**config.mk**
```make
export PLATFORM = asap7
export DESIGN_NAME = norm_packer
export DESIGN_NICKNAME = d
export VERILOG_FILES = /design/src/rtl/norm_pkg.sv /design/src/rtl/norm_row_fifo.sv /design/src/rtl/norm_packer.sv
export SDC_FILE = /design/constraint.sdc
export NUM_CORES = 1
export LEC_CHECK = 0
export CORE_ASPECT_RATIO = 1.25
export CORE_MARGIN = 1.2
export CORE_UTILIZATION = 60
export CORNER = BC
export DETAILED_ROUTE_END_ITERATION = 10
export DONT_BUFFER_PORTS = 1
export PLACE_DENSITY = 0.8
export REMOVE_ABC_BUFFERS = 1
export SYNTH_ARGS = -nofsm -noshare
export SYNTH_HDL_FRONTEND = slang
export SYNTH_SLANG_ARGS = --single-unit
```
**constraint.sdc**
```tcl
# times in ps, capacitances in fF
create_clock -name clk -period 490 [get_ports clk]
set_clock_uncertainty 20 [all_clocks]
set_input_delay 49 -clock clk [delete_from_list [all_inputs] [get_ports clk]]
set_output_delay 49 -clock clk [all_outputs]
set_load 0.5 [all_outputs]
```
**src/rtl/norm_pkg.sv**
```systemverilog
// Shared types and constants for the normalizer output packer.
//   W_OUT      : width of one normalized element
//   COL        : elements per vector (power of two, >= 2)
//   IDX_W      : width of the beat index within a vector
//   row_t      : one COL-wide row, element i at [i]
//   row_pair_t : the core-1 and core-2 rows that travel together
package norm_pkg;

  localparam int W_OUT = 16;
  localparam int COL   = 8;
  localparam int IDX_W = $clog2(COL);

  typedef logic [COL-1:0][W_OUT-1:0] row_t;

  typedef struct packed {
    row_t r1;
    row_t r2;
  } row_pair_t;

endpackage

```
**src/rtl/norm_row_fifo.sv**
```systemverilog
// Synchronous FIFO of row pairs with a registered head output.
//   clk, rst_n   : clock, asynchronous active-low reset
//   i_push       : write i_push_data (accepted when not full, or full with a pop)
//   i_push_data  : row pair to store
//   i_pop        : remove the head entry (ignored when empty)
//   o_full       : DEPTH entries stored
//   o_empty      : no entries stored
//   o_level      : entries currently stored
//   o_head       : head entry; keeps its last value once the FIFO drains
module norm_row_fifo
  import norm_pkg::*;
#(
  parameter int DEPTH = 2
) (
  input  logic                       clk,
  input  logic                       rst_n,
  input  logic                       i_push,
  input  row_pair_t                  i_push_data,
  input  logic                       i_pop,
  output logic                       o_full,
  output logic                       o_empty,
  output logic [$clog2(DEPTH+1)-1:0] o_level,
  output row_pair_t                  o_head
);

  localparam int LVL_W = $clog2(DEPTH + 1);
  localparam int PTR_W = (DEPTH > 1) ? $clog2(DEPTH) : 1;

  row_pair_t              r_mem [DEPTH];
  logic [PTR_W-1:0]       r_rd_ptr;
  logic [PTR_W-1:0]       r_wr_ptr;
  logic [LVL_W-1:0]       r_count;
  row_pair_t              r_head;

  logic                   w_do_push;
  logic                   w_do_pop;
  row_pair_t              w_head_next;

  // Pointers wrap at DEPTH, which need not be a power of two.
  function automatic logic [PTR_W-1:0] ptr_inc(input logic [PTR_W-1:0] p);
    return (p == PTR_W'(DEPTH - 1)) ? '0 : p + 1'b1;
  endfunction

  assign o_full    = (r_count == LVL_W'(DEPTH));
  assign o_empty   = (r_count == '0);
  assign o_level   = r_count;
  assign o_head    = r_head;

  assign w_do_pop  = i_pop && !o_empty;
  // A pop in the same cycle frees the slot the push needs.
  assign w_do_push = i_push && (!o_full || w_do_pop);

  // NOTE: storage has no reset; only pointers, count and head define state.
  always_ff @(posedge clk) begin
    if (w_do_push) r_mem[r_wr_ptr] <= i_push_data;
  end

  // Head register tracks the entry at the read pointer after this cycle's
  // push/pop. When the only stored entry is popped while a new one arrives,
  // the new entry is not in r_mem yet, so it is taken from i_push_data.
  always_comb begin
    // NOTE: default first so every path assigns, no latch is inferred.
    w_head_next = r_head;
    if (w_do_pop) begin
      if (r_count == LVL_W'(1)) begin
        if (w_do_push) w_head_next = i_push_data;
      end else begin
        w_head_next = r_mem[ptr_inc(r_rd_ptr)];
      end
    end else if (w_do_push && o_empty) begin
      w_head_next = i_push_data;
    end
  end

  // NOTE: sequential state uses non-blocking assignments only.
  always_ff @(posedge clk or negedge rst_n) begin
    if (!rst_n) begin
      r_rd_ptr <= '0;
      r_wr_ptr <= '0;
      r_count  <= '0;
      r_head   <= '0;
    end else begin
      r_head <= w_head_next;
      if (w_do_push) r_wr_ptr <= ptr_inc(r_wr_ptr);
      if (w_do_pop)  r_rd_ptr <= ptr_inc(r_rd_ptr);
      case ({w_do_push, w_do_pop})
        2'b10:   r_count <= r_count + 1'b1;
        2'b01:   r_count <= r_count - 1'b1;
        default: r_count <= r_count;
      endcase
    end
  end

endmodule

```
**src/rtl/norm_packer.sv**
```systemverilog
// Receiver for the normalizer output stream. Collects COL serial beats per
// core into a row, buffers completed rows and offers them on valid/ready.
//   clk          : clock
//   reset        : asynchronous active-low reset
//   norm_valid   : beat qualifier (no backpressure toward the normalizer)
//   psum_norm_1  : core-1 element for this beat
//   psum_norm_2  : core-2 element for this beat
//   m_valid      : a row is available
//   m_ready      : downstream accepts the row
//   m_data_1/2   : core-1/core-2 row, element i at [i*W_OUT +: W_OUT]
//   level        : rows currently buffered
//   overflow     : sticky, a completed row was dropped because the buffer was full
//   frame_err    : sticky, norm_valid dropped in the middle of a vector
module norm_packer
  import norm_pkg::*;
#(
  parameter int DEPTH = 2
) (
  input  logic                       clk,
  input  logic                       reset,
  input  logic                       norm_valid,
  input  logic [W_OUT-1:0]           psum_norm_1,
  input  logic [W_OUT-1:0]           psum_norm_2,
  output logic                       m_valid,
  input  logic                       m_ready,
  output logic [COL*W_OUT-1:0]       m_data_1,
  output logic [COL*W_OUT-1:0]       m_data_2,
  output logic [$clog2(DEPTH+1)-1:0] level,
  output logic                       overflow,
  output logic                       frame_err
);

  logic [IDX_W-1:0] r_idx;
  row_t             r_asm_1;
  row_t             r_asm_2;
  logic             r_overflow;
  logic             r_frame_err;

  logic             w_last;
  logic             w_pop;
  logic             w_full;
  logic             w_empty;
  logic             w_drop;
  row_pair_t        w_push_row;
  row_pair_t        w_head;

  assign w_last = norm_valid && (r_idx == IDX_W'(COL - 1));
  assign w_pop  = m_ready && !w_empty;
  assign w_drop = w_last && w_full && !w_pop;

  // The completing beat is pushed in the same cycle, so it bypasses the
  // assembly registers and is merged in here.
  always_comb begin
    w_push_row.r1          = r_asm_1;
    w_push_row.r2          = r_asm_2;
    w_push_row.r1[COL-1]   = psum_norm_1;
    w_push_row.r2[COL-1]   = psum_norm_2;
  end

  always_ff @(posedge clk or negedge reset) begin
    if (!reset) begin
      r_idx       <= '0;
      r_asm_1     <= '0;
      r_asm_2     <= '0;
      r_overflow  <= 1'b0;
      r_frame_err <= 1'b0;
    end else begin
      if (norm_valid) begin
        r_asm_1[r_idx] <= psum_norm_1;
        r_asm_2[r_idx] <= psum_norm_2;
        r_idx          <= r_idx + 1'b1;  // COL is a power of two: wraps naturally
      end else if (r_idx != '0) begin
        // Partial vector is abandoned; stale assembly contents are simply
        // overwritten by the next vector.
        r_frame_err <= 1'b1;
        r_idx       <= '0;
      end
      if (w_drop) r_overflow <= 1'b1;
    end
  end

  norm_row_fifo #(
    .DEPTH (DEPTH)
  ) u_fifo (
    .clk         (clk),
    .rst_n       (reset),
    .i_push      (w_last),
    .i_push_data (w_push_row),
    .i_pop       (w_pop),
    .o_full      (w_full),
    .o_empty     (w_empty),
    .o_level     (level),
    .o_head      (w_head)
  );

  assign m_valid   = !w_empty;
  assign m_data_1  = w_head.r1;
  assign m_data_2  = w_head.r2;
  assign overflow  = r_overflow;
  assign frame_err = r_frame_err;

endmodule
```
=== Word-level counts from Yosys, hierarchy flattened ===
Memories as Yosys holds them, arrays and structs flattened.
Cells that the tools add are included.

* $add $sub $neg: 5
* Shift-type cells: 0
* Order comparisons: 2
* Multiply operators: 0
* Divide/modulo/power cells: 0
* Mux-type cells: 15
* Reduce and logical (&&, ||, !) cells: 19
* Eq/ne operators: 6
* Bitwise gates (word level): 1

{| class="wikitable"
|+ Operators with widths
! kind !! count
|-
| 256-bit two-way mux || 4
|-
| 128-bit bitwise mux || 2
|-
| 16-bit demux with 3-bit select || 1
|-
| 16-bit two-way mux || 1
|-
| 1-bit logical AND || 8
|-
| 3-bit two-way mux || 2
|-
| 2-bit nonzero test || 3
|-
| 2-bit by 1-bit equality test with 1-bit output, second input constant || 2
|-
| 2-bit equality test, second input constant || 2
|-
| 3-bit by 4-bit < comparator with 1-bit output, second input constant || 1
|-
| 1-bit two-way mux || 4
|-
| 2-bit one-hot mux with 2 select lines || 1
|-
| 2-bit AND reduction || 2
|-
| 3-bit by 1-bit adder with 3-bit output, second input constant || 1
|-
| 3-bit equality test, second input constant || 1
|-
| 3-bit by 1-bit >= comparator with 1-bit output, second input constant || 1
|-
| 1-bit logical NOT || 3
|-
| 3-bit by 2-bit != test with 1-bit output, second input constant || 1
|-
| 3-bit nonzero test || 1
|-
| 1-bit adder, second input constant || 2
|-
| 2-bit by 1-bit adder with 2-bit output, second input constant || 1
|-
| 2-bit logical NOT || 1
|-
| 2-bit by 1-bit subtractor with 2-bit output, second input constant || 1
|-
| 1-bit logical OR || 1
|-
| 1-bit NOT || 1
|}

* Register bits after elaboration: 521
* RAM bits: 512
* Memories kept: 1
* Logic and storage cells: 87
* Bits in read-only memories: 0
* Latch bits: 0

{| class="wikitable"
|+ Memories
! memory !! words !! width !! read ports !! clocked after memory_dff !! write ports !! RTL line !! text
|-
| u_fifo.r_mem || 2 || 256 || 1 || 0 || 1 || norm_row_fifo.sv:29 || <nowiki>row_pair_t r_mem [DEPTH];</nowiki>
|}

=== Logic depth before layout (Yosys ltp) ===
Gate-level depths: netlist of the first run.

* Word-level depth: 9
* Gate-level depth with buffers: 8

=== By module ===
From an unflattened synthesis of the first run, not the netlist that was laid out.

* Cell total of the unflattened synthesis: 4,670
* Area total of the unflattened synthesis: 647.060 um^2

{| class="wikitable"
|+ Modules (own cells, without submodules)
! module !! cells each !! area an instance (um^2) !! times used
|-
| norm_row_fifo || 3,644 || 496.551 || 1
|-
| norm_packer || 1,026 || 150.509 || 1
|}

=== Worst setup path after synthesis of the first run ===
OpenSTA, ideal clock, no wires.

* Path type: input port to flip-flop
* Start point: input port m_ready
* End point: memory u_fifo.r_mem[1][100] (netlist name)
* Path slack: 275.2 ps
* Stages: 8
* Setup time: 15.3 ps
* Data arrival time: 179.5 ps
* Cells stage by stage: BUFx3 INVx2 AND3x1 OR3x1 BUFx3 BUFx6f BUFx6f AOI21x1

* Cells in the longest elaborated chain, start to end: 6

{| class="wikitable"
|+ Ends and longest elaborated chain
! element !! RTL line !! text
|-
| start, declared || norm_packer.sv:25 || <nowiki>input logic m_ready,</nowiki>
|-
| 1-bit logical AND || norm_packer.sv:48 || <nowiki>assign w_pop = m_ready && !w_empty;</nowiki>
|-
| 1-bit logical AND || norm_row_fifo.sv:49 || <nowiki>assign w_do_pop = i_pop && !o_empty;</nowiki>
|-
| 1-bit logical OR || norm_row_fifo.sv:51 || <nowiki>assign w_do_push = i_push && (!o_full || w_do_pop);</nowiki>
|-
| 1-bit logical AND || norm_row_fifo.sv:51 ||
|-
| 1-bit two-way mux || norm_row_fifo.sv:55 || <nowiki>if (w_do_push) r_mem[r_wr_ptr] <= i_push_data;</nowiki>
|-
| 1-bit two-way mux (not written as such) || norm_row_fifo.sv:55 ||
|-
| end, declared || norm_row_fifo.sv:29 ||
|}

No other way between the ends.

=== Final worst setup path of the first run ===
* Start point: input port m_ready
* End point: register u_fifo.r_head, in the netlist u_fifo.o_head[98]

* Cells in the longest elaborated chain, start to end: 7

{| class="wikitable"
|+ Ends and longest elaborated chain
! element !! RTL line !! text
|-
| 1-bit logical AND (*) || norm_packer.sv:48 ||
|-
| 1-bit logical AND (*) || norm_row_fifo.sv:49 ||
|-
| 1-bit logical OR || norm_row_fifo.sv:51 ||
|-
| 1-bit logical AND || norm_row_fifo.sv:51 ||
|-
| 1-bit logical AND || norm_row_fifo.sv:70 || <nowiki>end else if (w_do_push && o_empty) begin</nowiki>
|-
| 2-bit nonzero test (no source line) || - ||
|-
| 2-bit AND reduction (no source line) || - ||
|-
| end signal, assigned || norm_row_fifo.sv:83 || <nowiki>r_head <= w_head_next;</nowiki>
|-
| end, declared || norm_row_fifo.sv:33 || <nowiki>row_pair_t r_head;</nowiki>
|}

Mark *: on every way between the ends. The rest lies on a longest branch, timed or not.
A chain may end at the register's enable or synchronous reset.

==> run metrics, run 1 <==
status complete, but fails checks; failing checks slew limit; Initial Utilization 60.4%; Fin Setup TNS 0 ps; worst skew pair latency around 80 ps; diode count 0; sequential share of power 47.8%; Die Y 40.4 µm; # setup viols final 0; DRC viols 0; total congestion overflow 0; crit path capture type flop; drt first pass iters 4; post-synth cell types 28; Crit path required time 531 ps; FP Rows between 100 and 150; area of the die 0.00132 mm²; layout cell share with drive strength beyond 1 about 19%; CP Data Arrival Time slightly below 500 ps; sequential area share after synthesis 48.4%; overall power 8020 µW; dpl hpwl 8970 µm; commonest cells after routing, fill and taps aside 1028 x AO21x1, 512 x AND4x1, 512 x DFFHQNx1, 489 x DFFASRHQNx1, 489 x TIEHIx1; vias in the first global route 42700; RSZ-0062 raised after global routing no; crit share post-route between 90% and 100%; CP endpoint u_fifo.o_head[98]; Routed WL 16000 µm; Setup crit start m_ready; Net Sw Frac between 30% and 40%; htree depth 2; final worst slack 35.4 ps; Post-synth top flop DFFHQNx1; syn avg cell area between 0.1 and 0.15 µm²; Top Ports between 200 and 300; critical path peak fanout ~120; Cell Pwr Density ~11000 mW/mm²; post-route cell area 729 µm²; FF+latch count, synth ~1000; ANT nets after route 0; Ys Warns 1; Final Hold Fails 0; Max-slew headroom -21.7%; Port Buffers 0; DP Area 695 µm²; # fillers between 5000 and 6000; CTS max path bufs 3; CTS Hold Bufs a little under 200; Hold/Removal Path Class input pin to flop; pre-CTS WS just under 90 ps; synthesized area between 600 and 700 µm²; Root Buffer BUFx8; Gate power share 26.0%; Crit Path Class input pin to flop; GRT Util Overall between 10% and 20%; Internal Pwr Total approximately 5400 µW; area grow syn2layout 5.42%; drt initial violations approximately 1100; CTS tree done; routed wl M3 slightly below 8000 µm; via count about 49000; utilization after layout a little under two thirds; max frequency approximately 2200 MHz; wl on M2 approximately 5300 µm; Std-Cell Core Area 0.00115 mm²; first-pass GRT wire length around 24000 µm; Placer Congestion about 0.56; CTS Sinks around 1000; Syn Inst Count about 5000; worst reg2reg path depth 5; Sequential Area between 300 and 400 µm²; area used by multi-input combinational logic roughly 300 µm²; Vias/cell between 8 and 9; M4 routed WL roughly 2500 µm; R2R Setup Slk approximately 130 ps; MaxCap Viol Count 0; Die Width approximately 33 µm; Static Leakage about 0.43 µW; reg2reg end u_fifo.o_head[98]; Sw Pwr between 2000 and 3000 µW; r2r startpoint u_fifo.o_level[1]; min cycle time layout between 400 and 500 ps; worst slew pin tran a little under 400 ps; final-report max-slew violation count 248; Critical Path Source Type input pin; Inserted Clock Buffers 47; Clock power frac 26.2%; worst vdd ir 5.83 mV; largest net degree at the start of global routing approximately 220; post_cts resized 0; clk slew on worst S/H paths 17 ps; Post-synth ARST share slightly below 50%; commonest non-fill, non-tap cell in the layout AO21x1; Layout Nets 5267; setup bufs post-CTS 0; WL per Instance between 2 and 3 µm
==> routing by layer <==
metal  GRT usage [%]  share of wire, %  vias up
M1                 -                 -    17100
M2              34.7                33    26900
M3              29.1                50     4229
M4              3.65                15      301
M5              1.57               1.8        2
M6                 0            0.0063        0
M7                 0                 0        -
==> cell type report <==
cell class	instances	share of cell area, %
Tap cell	351	1.40
Clock inverter	11	0.118
Inverter	331	2.00
Multi-Input combinational cell	3048	41.1
Tie cell	489	2.93
Timing Repair Buffer	313	4.09
Clock buffer	76	2.51
Sequential cell	1001	45.9
==> cell families after synthesis <==
family	share of synthesized area (%)
other	0.00632
XOR/XNOR	0.0927
buffers and inverters	8.38
AO/OA/AOI/OAI	29.2
AND/OR/NAND/NOR	14.0
flip-flops	48.4
==> worst min path at each step <==
stage / from / end / slack (ps) / cells after the start
after floorplan: reset / frame_err / 12 / 0
after global placement: reset / u_fifo.o_head[211] / 12 / 0
after detailed placement: reset / u_fifo.o_head[211] / 12 / 0
after CTS: psum_norm_1[9] / r_asm_1[105] / 0.4 / 4
after global routing: psum_norm_2[15] / u_fifo.r_mem[1][127] / 3 / 5
final: psum_norm_2[3] / u_fifo.o_head[115] / 7 / 5
==> power by group through the flow <==
stage          Clock [µW]  Combinational [µW]  Sequential, µW
2_1_floorplan           0                1450            3970
3_3_place_gp            0                1930            3910
3_5_place_dp            0                1950            3920
4_1_cts              2100                2060            3830
5_1_grt              2170                2180            3860
6_report             2100                2080            3830
==> critical path, stage by stage <==
cell     delay [ps]
BUFx2            16
BUFx24           23
BUFx16f          25
AO21x2           86
NAND2x2          86
BUFx6f           38
OA21x2           22
==> registers in the layout (all words and copies together) (netlist names), 2 cells and up <==
register	cells
u_fifo.r_mem	512
u_fifo.o_head	256
r_asm_1	112
r_asm_2	112
r_idx	3
u_fifo.o_level	2
==> stage by stage <==
step                      hold slack (ps)  std cells
final                                7.17       5620
after CTS                           0.402       5612
after global placement               12.2       5330
after floorplan                      12.1       4869
after detailed placement             12.2       5330
after global routing                 3.33       5620
==> Yosys cell counts (2+ instances only) <==
cell,instances,area share [%]
AND3x1,4,0.051
OAI21x1,225,3.8
OA21x2,321,4.7
AOI21x1,448,7.6
BUFx4f,15,0.25
INVx2,2,0.017
NOR2x1,224,2.8
OR3x1,3,0.038
BUFx6f,43,0.91
AND4x1,517,7.6
OR4x1,3,0.044
DFFASRHQNx1,489,27
XNOR2x2,3,0.070
BUFx3,11,0.14
NAND2x1,35,0.44
DFFHQNx1,512,22
AO21x1,1029,13
BUFx2,470,5.0
INVx1,329,2.1
AND2x2,230,2.9
Note: power is estimated with default switching activity, not from simulation.
==> inputs of run 2 (changes only) <==
==> constraint.sdc (replaced) <==
# times in ps, capacitances in fF
create_clock -name clk -period 420 [get_ports clk]
set_clock_uncertainty 20 [all_clocks]
set_input_delay 42 -clock clk [delete_from_list [all_inputs] [get_ports clk]]
set_output_delay 42 -clock clk [all_outputs]
set_load 10 [all_outputs]
==> run 2 against run 1 <==
Net effect:
- the flow now finishes without violations
- final cell count grew 0.52%
- die area is the same
- power is 25% higher
- non-clock buffer count is 28 higher
- register-to-register slack worse by 49 ps
- cell area increased by 0.55%
- wire length grew 2.1%
- utilization is 0.35 points higher
- combinational power grew 43%
- flip-flop and latch count unchanged
- largest cell class unchanged
- highest routed layer unchanged
==> run metrics, run 2 (synthesis results as in run 1) <==
status finished clean; diode count 0 (unchanged); max frequency around 2900 MHz; worst vdd ir 6.09 mV (+4.5%); Initial Utilization 60.4% (unchanged); first-pass GRT wire length 24600 µm (+1.2%); CTS tree done; area of the die 0.00132 mm² (unchanged); Cell Count, Final, Fillers Out 5649 (+0.52%); CP max stage delay 79 ps (-7 ps); min cycle time layout ~350 ps; ANT nets after route 0 (unchanged); # fillers 5690 (+0.28%); Std-Cell Core Area 0.00115 mm² (unchanged); htree depth 2 (unchanged); Cell Pwr Density 13600 mW/mm² (+24%); drt first pass iters 5 (+1); area used by multi-input combinational logic 300 µm² (unchanged); drt initial violations 1141 (+2.3%); RSZ-0062 raised after global routing no; Root Buffer BUFx8; Critical Path Source Type input pin; Hold/Removal Path Class input pin to flop; Inserted Clock Buffers 48 (+2.1%); Vias/cell 8.63 (-0.21%); Worst Hold Path EP u_fifo.o_head[218]; reg2reg end u_fifo.o_head[195]; R2R Setup Slk 77 ps (-49 ps); Crit Path Class input pin to flop; Hold Path Depth 4 (-1); worst slew pin tran 294 ps (-95.5 ps); Static Leakage 0.432 µW (+0.90%); utilization after layout 64.0% (+0.35 points); Sequential Area 335 µm² (unchanged); Layout Nets 5296 (+0.55%); largest net degree at the start of global routing 214 (-3.6%); GRT Util Overall 14.3% (+0.21 points); WL per Instance 2.89 µm (+1.6%); Placed Cells 5336 (+0.11%); r2r startpoint r_idx[0]; worst skew pair latency 82 ps (+4 ps); MaxCap Viol Count 0 (unchanged); via count 48800 (+0.30%); Die Y 40.4 µm (unchanged); commonest non-fill, non-tap cell in the layout AO21x1; worst reg2reg path depth 5 (unchanged); crit share post-route 82.3%; CP max-delay cell OR3x4; Placer Congestion 0.558 (+0.34%); Die Width 32.8 µm (unchanged); CP bufs+invs 3 (-1); Hold Startpoint m_ready; area grow syn2layout 5.99%; Top Family by Delay on Critical Path simple AND/OR/NAND/NOR gates; layout cell share with drive strength beyond 1 19.0% (+0.46 points); final-report max-slew violation count 0 (-100%); max FFs per register 512 (unchanged); Port Buffers 0 (unchanged); DRC viols 0 (unchanged); total congestion overflow 0 (unchanged); Crit path required time 462 ps (-68 ps); worst-path cell chain BUFx2, BUFx24, OR3x4, BUFx6f, AND4x1, AOI21x1; FP Rows 140 (unchanged); vias in the first global route 43400 (+1.5%); dpl hpwl 8980 µm (+0.14%); CP Data Arrival Time 388 ps (-107 ps); commonest cells after routing, fill and taps aside 1028 x AO21x1, 512 x AND4x1, 512 x DFFHQNx1, 489 x DFFASRHQNx1, 489 x TIEHIx1; # setup viols final 0 (unchanged); Final Hold Fails 0 (unchanged); CTS max path bufs 3 (unchanged); clk slew on worst S/H paths 17 ps (about the same); Top Ports 297 (unchanged); crit path capture type flop; Max-slew headroom 8.15% (+30 points); Largest Register u_fifo.r_mem; critical path peak fanout 117 (+0.86%); Routed WL 16300 µm (+2.1%); CTS Sinks 1001 (unchanged)
-- run 2: power breakdown --
part | switching, µW | internal, µW
clock | 1260 | 1300
combinational | 1850 | 1110
sequential | 478 | 4000
-- run 2: layer usage --
metal | GRT usage (%) | up-vias | routed length [µm]
M1 | - | 17200 | -
M2 | 34.8 | 27000 | 5360
M3 | 29.7 | 4184 | 8100
M4 | 3.81 | 318 | 2520
M5 | 1.64 | 8 | 308
M6 | 0 | 0 | 11
M7 | 0 | - | 0
-- run 2: how the worst max path moves through the flow --
stage | from | endpoint | depth (start not counted) | slack, ps
after floorplan | u_fifo.r_wr_ptr | u_fifo.r_mem[0][112] | 3 | -2068
after global placement | m_ready | u_fifo.r_mem[0][136] | 5 | 76
after detailed placement | m_ready | u_fifo.r_mem[1][115] | 5 | 75
after CTS | u_fifo.o_level[1] | level[1] | 2 | 104
after global routing | r_idx[0] | u_fifo.o_head[195] | 5 | 84
final | m_ready | u_fifo.r_mem[0][202] | 6 | 74
-- run 2: layout make-up --
| type | instances | share of cell area (%) |
|---|---|---|
| clock inverters | 12 | 0.219 |
| flip-flops and latches | 1001 | 45.6 |
| clock buffers | 76 | 2.63 |
| inverters | 331 | 1.99 |
| repair buffers | 341 | 4.37 |
| well taps | 351 | 1.40 |
| tie cells | 489 | 2.92 |
| multi-input cells | 3048 | 40.8 |
-- run 2: per-stage QoR --
stage                     setup TNS (ps)  worst slack [ps]  area (µm²)  power [µW]  hold slack (ps)
after floorplan                 -1256550             -2068         670        6830             5.10
after global placement                 0              75.9         696        7340             5.37
after detailed placement               0              75.1         696        7370             5.35
after CTS                              0               104         732        9960            0.345
after global routing                   0              83.7         733       10200             1.03
final                                  0              74.2         733       10000             4.57
-- run 2: what timing repair did --
action                                  4_1_cts  5_1_grt
setup buffers                                 0        0
gates resized for setup                       0        0
endpoints found under the hold margin       587       19
hold buffers                                217        7
endpoints found under the setup margin        0        0
-- run 2: worst min-delay path, cell delays in order --
cell and delay [ps]:
BUFx2 17, AO21x2 18, NAND2x2 13, OA21x2 20
==> inputs of run 3 (changes only) <==
Clock period 420 ps to 330 ps, I/O delays scaled along.
==> run 3 against run 2 <==
Net effect:
- the flow now finishes with violations (slew limit)
- final cell count up 1.5%
- utilization up 0.62 points
- critical path depth down 1
- via count down 0.22%
- sequential power up 28%
- critical path type is now flop to flop
==> run metrics, run 3 (synthesis results as in run 1) <==
vias in the first global route 43500 (+0.42%); Top Ports 297 (unchanged); drt first pass iters 5 (unchanged); Root Buffer BUFx8; Critical Path Source Type flop; worst slew pin tran 320 ps (+26.3 ps); max frequency 3130 MHz; crit share post-route between 90 and 100%; max FFs per register 512 (unchanged); failing checks slew limit; crit path capture type flop; final worst slack 10.6 ps (-63.6 ps); Die Width 32.8 µm (unchanged); CP max stage delay 66 ps (-13 ps); Vias/cell 8.49 (-1.7%); Max-slew headroom -0.0842% (-8.2 points); total congestion overflow 0 (unchanged); Largest Register u_fifo.r_mem; routed wl M3 8070 µm (-0.47%); area grow syn2layout 7.01%; FP Rows 140 (unchanged); utilization after layout 64.7% (+0.62 points); Static Leakage 0.444 µW (+2.7%); area of the die 0.00132 mm² (unchanged); Layout Nets 5379 (+1.6%); CTS tree done; worst skew pair latency 78 ps (-5 ps); R2R Setup Slk 11 ps (-66 ps); Placer Congestion 0.565 (+1.2%); Cell Pwr Density 17200 mW/mm² (+26%); worst-path cell chain BUFx6f, AND2x2, AO21x1, OAI21x1, OA21x2; Routed WL 16000 µm (-1.9%); WL per Instance 2.79 µm (-3.3%); Std-Cell Core Area 0.00115 mm² (unchanged); commonest cells after routing, fill and taps aside 1028 x AO21x1, 512 x AND4x1, 512 x DFFHQNx1, 489 x DFFASRHQNx1, 489 x TIEHIx1; Die Y 40.4 µm (unchanged); diode count 0 (unchanged); CP Data Arrival Time 358 ps (-30 ps); # setup viols final 0 (unchanged); Placed Cells 5400 (+1.2%); critical path peak fanout 83 (-29%); layout cell share with drive strength beyond 1 20.3% (+1.3 points); status complete, but fails checks; CP max-delay cell DFFASRHQNx1; Cell Count, Final, Fillers Out 5732 (+1.5%); MaxCap Viol Count 0 (unchanged); clk slew on worst S/H paths 27 ps (+10 ps); M4 routed WL 2220 µm (-12%); GRT Util Overall 14.1% (-0.18 points); Inserted Clock Buffers 47 (-2.1%); min cycle time layout between 300 and 400 ps; Final Hold Fails 0 (unchanged); Fin Setup TNS 0 ps (unchanged); via count 48600 (-0.22%); pre-CTS WS 29.9 ps (-45.2 ps); dpl hpwl 9520 µm (+6.0%); htree depth 2 (unchanged); Initial Utilization 60.4% (unchanged); worst vdd ir 8.45 mV (+39%); Hold/Removal Path Class input pin to asynchronous set/reset pin; drt initial violations 1241 (+8.8%); overall power 12700 µW (+27%); Crit Path Class flop to flop; DRC viols 0 (unchanged); final-report max-slew violation count 6 (+6); largest net degree at the start of global routing 214 (unchanged); RSZ-0062 raised after global routing no; ANT nets after route 0 (unchanged); Port Buffers 0 (unchanged); CTS Sinks 1001 (unchanged); first-pass GRT wire length 24400 µm (-0.67%); wl on M2 5390 µm (+0.43%); commonest non-fill, non-tap cell in the layout AO21x1; Crit path required time 369 ps (-93 ps); CTS max path bufs 3 (unchanged)
## run 3: per-layer routing
layer,up-vias,track usage [%],share of wire (%)
M6,0,0,0.019
M5,2,1.73,2.0
M1,17400,-,-
M4,248,3.14,14
M3,3858,29.9,50
M7,-,0,0
M2,27200,34.2,34
## run 3: timing repair
action                                 in CTS  in global routing
resized for setup                           0                  1
setup buffers                               0                  2
setup endpoints to repair                   0                  1
endpoints found under the hold margin     622                 28
hold buffers                              239                  3
## run 3: metrics by stage
stage          hold WS (ps)  instance area [µm²]
2_1_floorplan         -3.90                  670
3_3_place_gp          -3.70                  702
3_5_place_dp          -3.71                  702
4_1_cts               0.192                  740
5_1_grt                1.36                  740
6_report               3.37                  740
## run 3: path summary, 6_finish.rpt
path                                       from              endpoint  depth (start not counted)
max                             u_fifo.r_rd_ptr    u_fifo.o_head[186]                          5
min in group clk                 psum_norm_1[5]           r_asm_1[21]                          6
min reg2reg                u_fifo.r_mem[1][132]  u_fifo.r_mem[1][132]                          1
max in group asynchronous                 reset           r_asm_2[95]                          9
max reg2reg                     u_fifo.r_rd_ptr    u_fifo.o_head[186]                          5
min                                       reset    u_fifo.o_head[163]                          8
## run 3: where the power goes
group | total [µW] | leakage (µW) | internal, µW | switching [µW]
Sequential | 5700 | 0.121 | 5090 | 611
Clock | 3200 | 0.0192 | 1610 | 1590
Combinational | 3810 | 0.304 | 1450 | 2360
## run 3: cell type report
class | count | area (µm²)
Clock buffer | 73 | 18.8
Clock inverter | 14 | 1.08
Fill cell | 5779 | 405
Inverter | 331 | 14.6
Multi-Input combinational cell | 3048 | 300
Sequential cell | 1001 | 335
Tap cell | 351 | 10.2
Tie cell | 489 | 21.4
Timing Repair Buffer | 425 | 40.1
## run 3: worst max-delay path, delay by kind of cell, from the launching register on
family	cells	cell delay, ps
simple gates	1	52
compound gates	3	47
buf+inv	1	32
flops	1	66
